### src/rtl/alu_core.sv
// rtl/alu_core.sv - 32-bit integer ALU: pass, add, sub, signed compare; result registered one cycle after inputs.
module alu_core #(
    parameter int DATA_WIDTH = 32
) (
    input  logic                  clk,
    input  logic                  rstn,
    input  logic [2:0]            ctrl,
    input  logic [DATA_WIDTH-1:0] in0,
    input  logic [DATA_WIDTH-1:0] in1,
    output logic [DATA_WIDTH-1:0] out
);

    localparam logic [2:0] OP_ID0  = 3'd0;
    localparam logic [2:0] OP_ADD  = 3'd1;
    localparam logic [2:0] OP_SUB  = 3'd2;
    localparam logic [2:0] OP_EQ   = 3'd3;
    localparam logic [2:0] OP_LT   = 3'd4;
    localparam logic [2:0] OP_GE   = 3'd5;

    logic [DATA_WIDTH-1:0] w_result;
    logic [DATA_WIDTH-1:0] r_out;
    logic                  w_eq;
    logic                  w_lt;

    // Compare directly on signed operands so overflow of in0-in1 cannot flip the answer.
    assign w_eq = (in0 == in1);
    assign w_lt = ($signed(in0) < $signed(in1));

    always_comb begin
        w_result = '0;
        case (ctrl)
            OP_ID0:  w_result = in0;
            OP_ADD:  w_result = in0 + in1;
            OP_SUB:  w_result = in0 - in1;
            OP_EQ:   w_result = {{(DATA_WIDTH-1){1'b0}}, w_eq};
            OP_LT:   w_result = {{(DATA_WIDTH-1){1'b0}}, w_lt};
            OP_GE:   w_result = {{(DATA_WIDTH-1){1'b0}}, ~w_lt};
            default: w_result = '0;
        endcase
    end

    always_ff @(posedge clk or negedge rstn) begin
        if (!rstn) begin
            r_out <= '0;
        end else begin
            r_out <= w_result;
        end
    end

    assign out = r_out;

endmodule

### config.mk
export PLATFORM = ihp-sg13g2
export DESIGN_NAME = alu_core
export DESIGN_NICKNAME = d
export VERILOG_FILES = /design/src/rtl/alu_core.sv
export SDC_FILE = /design/constraint.sdc
export NUM_CORES = 1
export LEC_CHECK = 0
export BUFFER_PORTS_ARGS = -buffer_cell sg13g2_buf_2
export CAP_MARGIN = 20
export CORE_AREA = 18 18 162 165
export CTS_BUF_LIST = sg13g2_buf_8 sg13g2_buf_16
export DETAILED_ROUTE_END_ITERATION = 8
export DIE_AREA = 0 0 180 183
export GPL_TIMING_DRIVEN = 1
export HOLD_SLACK_MARGIN = 0.03
export PLACE_DENSITY = 0.7
export SETUP_SLACK_MARGIN = 0.15
export SLEW_MARGIN = 10
export SYNTH_ARGS = -nofsm -noshare
export SYNTH_HDL_FRONTEND = slang
export SYNTH_SLANG_ARGS = --single-unit
### constraint.sdc
create_clock -name clk -period 6.8 [get_ports clk]
set_input_delay 1.36 -clock clk [delete_from_list [all_inputs] [get_ports clk]]
set_output_delay 1.36 -clock clk [all_outputs]
set_load 0.03 [all_outputs]
==> flow_metrics.py, run 1 <==
metrics = {
    "critical_path": {
        "critPathMaxFanout": 8,
        "arrival_ps": 3680,
        "critical_path_class": "input port to flip-flop",
        "cp_data_required_time_ps": 6830,
        "critPathLaunch": "in1[2]",
        "end_kind": "flip-flop",
        "start_kind": "input port",
    },
    "clock_tree": {
        "cts_tree": "built",
        "cts-buffers-inserted": 9,
        "clk_pin_slew_ps": 30,
        "postCtsSetupBuffers": 0,
        "cts.repair.resized": 0,
        "clock_sinks": 32,
        "cts_root_buffer": "buf_8",
        "htree_levels": 3,
        "ctsHoldBuffers": 0,
        "clockBufferDepth": 2,
    },
    "placement": {
        "place_inst": 992,
        "dpl_worst_slack_ps": 3023,
        "numPortBuffers": 100,
        "gp_congestion": 0.5036,
        "hpwlAfterDp_um": 21100,
    },
    "global_routing": {
        "grt_max_degree": 9,
        "antenna_found_initial": 0,
        "gr-total-overflow": 0,
        "grt_pass1_wl_um": 40620,
        "grt_usage": 0.1048,
        "grt_pass1_vias": 6341,
    },
    "sta": {
        "fin_ws_ps": 3152,
        "timing.final.crit_share": 0.5364,
        "relSlewSlack": 0.8145,
        "hold_viol_final": 0,
        "final.setup.tns_ps": 0,
        "drv_fanout": 0,
        "fmax_ghz": 0.2741,
        "slew_violations": 0,
        "period_minus_slack_ps": 3648,
        "finalSetupViolCount": 0,
        "rsz0062_at_grt": "false",
        "worstMarginPinSlew_ps": 465.1,
    },
    "layout": {
        "largest_reg_flops": 32,
        "instances_no_fill": 1001,
        "layout.nets": 1072,
        "drive_above_1_share": 0.1179,
        "area_delta_synth_final_pct": 7.969,
        "diodes": 0,
    },
    "yosys": {
        "synth_cell_type_count": 33,
        "syn-num-nets": 988,
        "netlist_instances": 919,
        "yosysSeqAreaShare": 0.1547,
        "synth_top_area_frac": 0.1547,
        "synth_area_leader_cell": "dfrbpq_1",
        "synth.most_common_cell": "nor2_1",
        "yosys_register_bits": 32,
        "postSynthAreaPerCell_um2": 11.02,
        "ys_top_cells_by_count": "99 x nor2_1, 87 x nand2_1, 70 x o21ai_1, 59 x a21oi_1, 58 x buf_1",
        "syn_area_mm2": 0.01013,
        "synth_flop_cell": "dfrbpq_1",
        "yosysWarningCount": 1,
        "synth_area_leaders": "dfrbpq_1 15%, xnor2_1 8.2%, nor2_1 7.1%",
    },
    "drt": {
        "first_iter_violations": 496,
        "wl_metal2_um": 13080,
        "wl_per_cell_um": 25.60,
        "highest_layer": "Metal5",
        "vias_per_cell": 6.621,
        "dr.pass1.iters": 4,
        "metal3_length_um": 11020,
        "ant_nets": 0,
        "wl_metal4_um": 1463,
        "drc_errors": 0,
        "num_vias": 6628,
        "wl_um": 25620,
    },
    "pwr": {
        "p_seq_frac": 0.390,
        "powerDensity_mw_per_mm2": 65.82,
        "swShare": 0.3278,
        "clkPwrFrac": 0.214,
        "combPwrFrac": 0.396,
        "power.internal_w": 0.0004834,
        "leakage_nw": 639.0,
        "p_switching_w": 0.0002360,
        "peakVddDrop_mv": 2.474,
    },
    "run": {
        "cap_violations": 0,
    },
    "outcome": {
        "status": "finished clean",
    },
    "floorplan": {
        "io_pins": 101,
        "die_height_um": 183,
        "core-area_mm2": 0.02062,
        "start_util": 0.4915,
        "fp.dieW_um": 180,
        "rows": 38,
        "nWellTaps": 0,
        "die_area_mm2": 0.03294,
    },
    "min_path": {
        "hp-class": "input port to flip-flop",
        "hp-start": "in0[26]",
    },
}
==> worst max-delay path, cell delays in order <==
cell and delay, ps:
buf_2 60, buf_1 130, nor2b_1 110, nor3_1 200
nor2_1 90, a221oi_1 370, a22oi_1 340, and4_1 160
nor4_1 160, a22oi_1 160, a21o_1 170, nor4_1 170
nor3_1 80, nor4_1 120
==> cell type report <==
cell class              count  area (um2)
clock buffers               9       212.3
fillers                  1312        9676
inverters                  47       255.8
multi-input cells         749        7532
flip-flops and latches     32        1568
repair buffers            164        1372
==> final timing paths <==
kind,endpoint,slack [ps],depth (start not counted)
worst max-delay path,out[30],3150,14
worst min-delay path,out[26],1360,2
max in group asynchronous,out[30],4840,3
min in group asynchronous,out[4],1400,1
==> kinds of logic (layout without fill, tap and decap cells) <==
group | Yosys count | after routing | share of synthesized area
muxes | 3 | 3 | 0.005373
and+or+nand+nor | 444 | 444 | 0.3917
AOI/OAI and AO/OA | 229 | 229 | 0.2417
buffers and inverters | 138 | 220 | 0.1019
DFF | 32 | 32 | 0.1547
xor gates and xnor gates | 73 | 73 | 0.1046
==> per-layer routing <==
layer,GRT usage,vias up
Metal4,0.003855,6
Metal5,0,-
Metal3,0.1574,226
Metal2,0.2733,3022
Metal1,-,3374
==> layout by cell type (no fill, tap or decap), types with 3 or more instances in the layout <==
cell / instances
a221oi_1: 35
buf_1: 64
or3_1: 3
nor3_1: 32
nor4_2: 4
buf_2: 100
o21ai_1: 70
nor2_1: 99
or4_1: 8
dfrbpq_1: 32
or2_1: 23
a22oi_1: 30
and4_1: 6
inv_1: 47
nand2_1: 87
nand2b_1: 35
a21oi_1: 59
xnor2_1: 57
and3_1: 5
buf_8: 9
nand4_1: 24
nor2b_1: 29
a21o_1: 35
xor2_1: 16
nand3_1: 37
nand3b_1: 5
mux2_1: 3
nor4_1: 18
nor3_2: 3
and2_1: 24
==> power by group through the flow <==
stage,clock network (W),registers (W),logic (W)
6_report,0.000154,0.000281,0.000285
5_1_grt,0.000166,0.000282,0.000315
4_1_cts,0.000157,0.000281,0.000282
3_5_place_dp,0,0.000283,0.000281
3_3_place_gp,0,0.000283,0.000279
2_1_floorplan,0,0.000302,0.000192
==> stage by stage <==
stage | util | hold WS [ps] | total power, W | cell area [um2]
global placement | 0.5203 | 1529 | 0.0005621 | 10730
detailed placement | 0.5203 | 1536 | 0.0005645 | 10730
global route | 0.5306 | 1346 | 0.0007631 | 10940
floorplan | - | 1457 | 0.0004937 | 10130
finish | 0.5306 | 1357 | 0.0007201 | 10940
CTS | 0.5306 | 1343 | 0.0007212 | 10940
(Power assumes the default switching activity.)
==> run 2, diff against run 1 <==
PLACE_DENSITY = 0.72   (was 0.7)
clock period = 2.96 ns   (was 6.8 ns; I/O delays follow)
==> run 2 against run 1 <==
  * Critical path depth up 1
  * Worst setup slack worse by 2900 ps
  * Sequential share of layout area down 0.29 points
  * Sequential power up 130%
  * Clock power up 130%
  * Critical endpoint is now out[22]
  * Largest power group unchanged
==> flow_metrics.py, run 2 (synthesis gave the netlist of run 1 again) <==
metrics = {
    "pwr": {
        "p_seq_frac": 0.386,
        "clkPwrFrac": 0.210,
        "power.internal_w": 0.001122,
        "peakVddDrop_mv": 2.563,
        "combPwrFrac": 0.404,
        "powerDensity_mw_per_mm2": 149.6,
        "p_switching_w": 0.0005478,
        "power.total_w": 0.001671,
        "leakage_nw": 621.9,
        "swShare": 0.3278,
    },
    "layout": {
        "final_common_cell": "buf_2",
        "drive_above_1_share": 0.1198,
        "largest_reg_flops": 32,
        "area_delta_synth_final_pct": 10.21,
        "final_util": 0.5416,
        "mostFrequentLayoutCells": "101 x buf_2, 99 x nor2_1, 87 x nand2_1, 87 x buf_1, 70 x o21ai_1",
        "nFillCells": 1321,
        "diodes": 0,
        "multi_input_area_mm2": 0.007544,
        "final_area_mm2": 0.01117,
        "register_area_mm2": 0.001568,
        "layout.nets": 1098,
    },
    "clock_tree": {
        "clk_pin_slew_ps": 30,
        "htree_levels": 3,
        "ctsHoldBuffers": 0,
        "clock_sinks": 32,
        "clockBufferDepth": 2,
        "cts-buffers-inserted": 9,
        "cts_tree": "built",
        "cts_root_buffer": "buf_8",
    },
    "critical_path": {
        "arrival_ps": 2710,
        "critical_path_class": "input port to flip-flop",
        "cp_data_required_time_ps": 3000,
        "end_kind": "flip-flop",
        "critPathMaxFanout": 8,
        "start_kind": "input port",
    },
    "placement": {
        "hpwlAfterDp_um": 21460,
        "place_area_mm2": 0.01082,
        "numPortBuffers": 100,
        "gp_congestion": 0.5376,
        "dpl_worst_slack_ps": 58.58,
    },
    "global_routing": {
        "grt_pass1_wl_um": 40960,
        "grt_max_degree": 9,
        "grt_usage": 0.1042,
        "gr-total-overflow": 0,
        "grt_pass1_vias": 6495,
        "antenna_found_initial": 0,
    },
    "sta": {
        "slew_violations": 0,
        "period_minus_slack_ps": 2670,
        "fin_ws_ps": 290.2,
        "relSlewSlack": 0.8603,
        "drv_fanout": 0,
        "rsz0062_at_grt": "false",
        "final.setup.tns_ps": 0,
        "finalSetupViolCount": 0,
        "fmax_ghz": 0.3746,
        "hold_viol_final": 0,
        "timing.final.crit_share": 0.9020,
        "worstMarginPinSlew_ps": 350.3,
    },
    "min_path": {
        "hp-class": "input port to flip-flop",
        "hold_path_depth": 2,
    },
    "floorplan": {
        "io_pins": 101,
        "die_area_mm2": 0.03294,
        "start_util": 0.4915,
        "die_height_um": 183,
        "core-area_mm2": 0.02062,
        "rows": 38,
        "nWellTaps": 0,
        "fp.dieW_um": 180,
    },
    "outcome": {
        "status": "finished clean",
    },
    "run": {
        "cap_violations": 0,
    },
    "drt": {
        "drc_errors": 0,
        "num_vias": 6765,
        "wl_um": 25920,
        "wl_per_cell_um": 25.24,
        "dr.pass1.iters": 4,
        "vias_per_cell": 6.587,
        "first_iter_violations": 515,
        "ant_nets": 0,
    },
}
-- run 2: per-stage QoR --
stage	hold slack, ps	cells
detailed placement	748.3	1005
floorplan	689.0	919
finish	577.8	1027
CTS	559.8	1014
global route	557.7	1027
global placement	748.0	1005
-- run 2: repair_timing --
action / in CTS / in global routing
setup endpoints to repair: 0 / 3
hold endpoints to repair: 0 / 0
setup buffers: 0 / 13
resized for setup: 0 / 2
-- run 2: final timing paths --
kind	start	endpoint	slack [ps]
worst min-delay path	in0[27]	out[27]	580
worst max-delay path	in0[0]	out[22]	290
max in group asynchronous	rstn	out[13]	1770
min in group asynchronous	rstn	out[3]	620
-- run 2: final cells by class --
type / count / share of cell area
flip-flops and latches: 32 / 0.1404
multi-input cells: 749 / 0.6757
clock buffers: 9 / 0.01901
repair buffers: 190 / 0.1420
inverters: 47 / 0.02291
-- run 2: power by group through the flow --
stage	sequential (W)	combinational, W	clock (W)
after CTS	0.000646	0.000657	0.000361
after detailed placement	0.000650	0.000654	0
final	0.000645	0.000675	0.000351
after floorplan	0.000693	0.000441	0
after global routing	0.000648	0.000739	0.000377
after global placement	0.000650	0.000647	0
-- run 2: critical path: stages --
cell and delay [ps]:
buf_2 100, nand2b_1 160, o21ai_1 170, a21o_1 160, a221oi_1 100, buf_1 150
a22oi_1 190, o21ai_1 150, or4_1 260, a221oi_1 210, nor3_2 90, o21ai_1 100
buf_2 120, a21o_1 80, nand4_1 90
-- run 2: metal layers --
metal,track usage,wire length (um)
Metal2,0.2683,13130
Metal3,0.1595,11120
Metal4,0.003304,1660
Metal5,0,0
==> run 3, diff against run 2 <==
REMOVE_ABC_BUFFERS = 1   (was not set)
==> run 3 against run 2 <==
  * Core utilization fell by 0.31 points
  * Power rose by 0.12%
  * Critical path depth did not move
  * Clock-buffer cell count did not move
  * Via count fell by 0.81%
  * Largest cell class unchanged
==> flow_metrics.py, run 3 (synthesis gave the netlist of run 1 again) <==
metrics = {
    "sta": {
        "drv_fanout": 0,
        "fmax_ghz": 0.3748,
        "worstMarginPinSlew_ps": 444.0,
        "fin_ws_ps": 292.2,
        "final.setup.tns_ps": 0,
        "period_minus_slack_ps": 2668,
        "finalSetupViolCount": 0,
        "slew_violations": 0,
        "relSlewSlack": 0.8229,
        "hold_viol_final": 0,
        "rsz0062_at_grt": "false",
        "timing.final.crit_share": 0.9013,
    },
    "clock_tree": {
        "ctsHoldBuffers": 0,
        "cts-buffers-inserted": 9,
        "cts_tree": "built",
        "htree_levels": 3,
        "cts_root_buffer": "buf_8",
        "clk_pin_slew_ps": 30,
        "clockBufferDepth": 2,
        "clock_sinks": 32,
    },
    "min_path": {
        "hp-class": "input port to flip-flop",
        "hold_path_depth": 2,
        "min_to": "out[19]",
        "hp-start": "ctrl[2]",
    },
    "global_routing": {
        "grt_pass1_vias": 6430,
        "grt_max_degree": 9,
        "grt_pass1_wl_um": 40740,
        "antenna_found_initial": 0,
        "grt_usage": 0.1048,
        "gr-total-overflow": 0,
    },
    "layout": {
        "final_util": 0.5386,
        "area_delta_synth_final_pct": 9.581,
        "diodes": 0,
        "mostFrequentLayoutCells": "103 x buf_2, 99 x nor2_1, 87 x nand2_1",
        "register_area_mm2": 0.001568,
        "multi_input_area_mm2": 0.007537,
        "final_common_cell": "buf_2",
        "largest_reg_flops": 32,
        "layout.nets": 1093,
        "nFillCells": 1313,
        "drive_above_1_share": 0.1194,
        "final_area_mm2": 0.01110,
        "instances_no_fill": 1022,
    },
    "floorplan": {
        "fp.dieW_um": 180,
        "die_height_um": 183,
        "core-area_mm2": 0.02062,
        "rows": 38,
        "die_area_mm2": 0.03294,
        "start_util": 0.4915,
        "io_pins": 101,
        "nWellTaps": 0,
    },
    "drt": {
        "wl_metal4_um": 1306,
        "dr.pass1.iters": 4,
        "wl_per_cell_um": 25.41,
        "ant_nets": 0,
        "first_iter_violations": 498,
        "num_vias": 6710,
        "wl_um": 25970,
        "metal3_length_um": 11660,
        "vias_per_cell": 6.566,
        "wl_metal2_um": 12970,
        "drc_errors": 0,
    },
    "placement": {
        "dpl_worst_slack_ps": 102.5,
        "numPortBuffers": 100,
        "place_area_mm2": 0.01086,
        "place_inst": 1010,
        "gp_congestion": 0.5145,
        "hpwlAfterDp_um": 21370,
    },
    "critical_path": {
        "cpMostUsedCell": "o21ai_1",
        "start_kind": "input port",
        "cp_num_cells": 15,
        "slowest_stage": "or4_1",
        "cpLargestDelayFamily": "compound AO/OA/AOI/OAI gates",
        "arrival_ps": 2710,
        "critPathMaxFanout": 8,
        "slowest_delay_ps": 280,
        "crit_buf_inv": 3,
        "crit_chain": "buf_2 -> nand2b_2 -> o21ai_1 -> a21o_1 -> a221oi_1 -> buf_1 -> a22oi_1 -> o21ai_1 -> or4_1 -> a221oi_1 -> nor3_2 -> o21ai_1 -> buf_2 -> nand4_1 -> nand4_1",
        "end_kind": "flip-flop",
        "critical_path_class": "input port to flip-flop",
        "cp_data_required_time_ps": 3010,
    },
    "pwr": {
        "peakVddDrop_mv": 5.147,
        "powerDensity_mw_per_mm2": 150.7,
        "leakage_nw": 628.1,
    },
    "outcome": {
        "status": "finished clean",
    },
    "run": {
        "cap_violations": 0,
    },
}
[run 3: layer usage]
layer | track usage | up-vias | part of all wire
Metal1 | - | 3415 | -
Metal2 | 0.2634 | 3044 | 0.50
Metal3 | 0.1663 | 249 | 0.45
Metal4 | 0.002065 | 2 | 0.050
Metal5 | 0 | - | 0.00096
[run 3: timing repair]
action	4_1_cts	5_1_grt
gates resized for setup	0	2
endpoints found under the hold margin	0	0
endpoints found under the setup margin	0	1
setup buffers	0	3
[run 3: power by group]
group	internal, W	switching, W
registers	0.000639	0.00000619
logic	0.000258	0.000411
clock network	0.000223	0.000136
[run 3: how the worst max path moves through the flow]
stage / from / end / slack [ps]
floorplan: in1[3] / out[30] / 420
global placement: in0[0] / out[22] / 160
detailed placement: in0[0] / out[22] / 100
CTS: in0[0] / out[22] / 300
global route: in0[0] / out[22] / 160
finish: in0[0] / out[22] / 290
[run 3: per-stage QoR]
stage / hold slack [ps] / total power (W)
final: 560.0 / 0.001673
after global routing: 547.7 / 0.001768
after CTS: 542.4 / 0.001672
after detailed placement: 739.6 / 0.001306
after global placement: 739.7 / 0.001299
after floorplan: 644.7 / 0.001057
[run 3: cell type report]
type                       instances  share of cell area
multi-input combinational        749              0.6789
sequential                        32              0.1412
timing repair buffer             185              0.1378
inverter                          47             0.02304
clock buffer                       9             0.01912
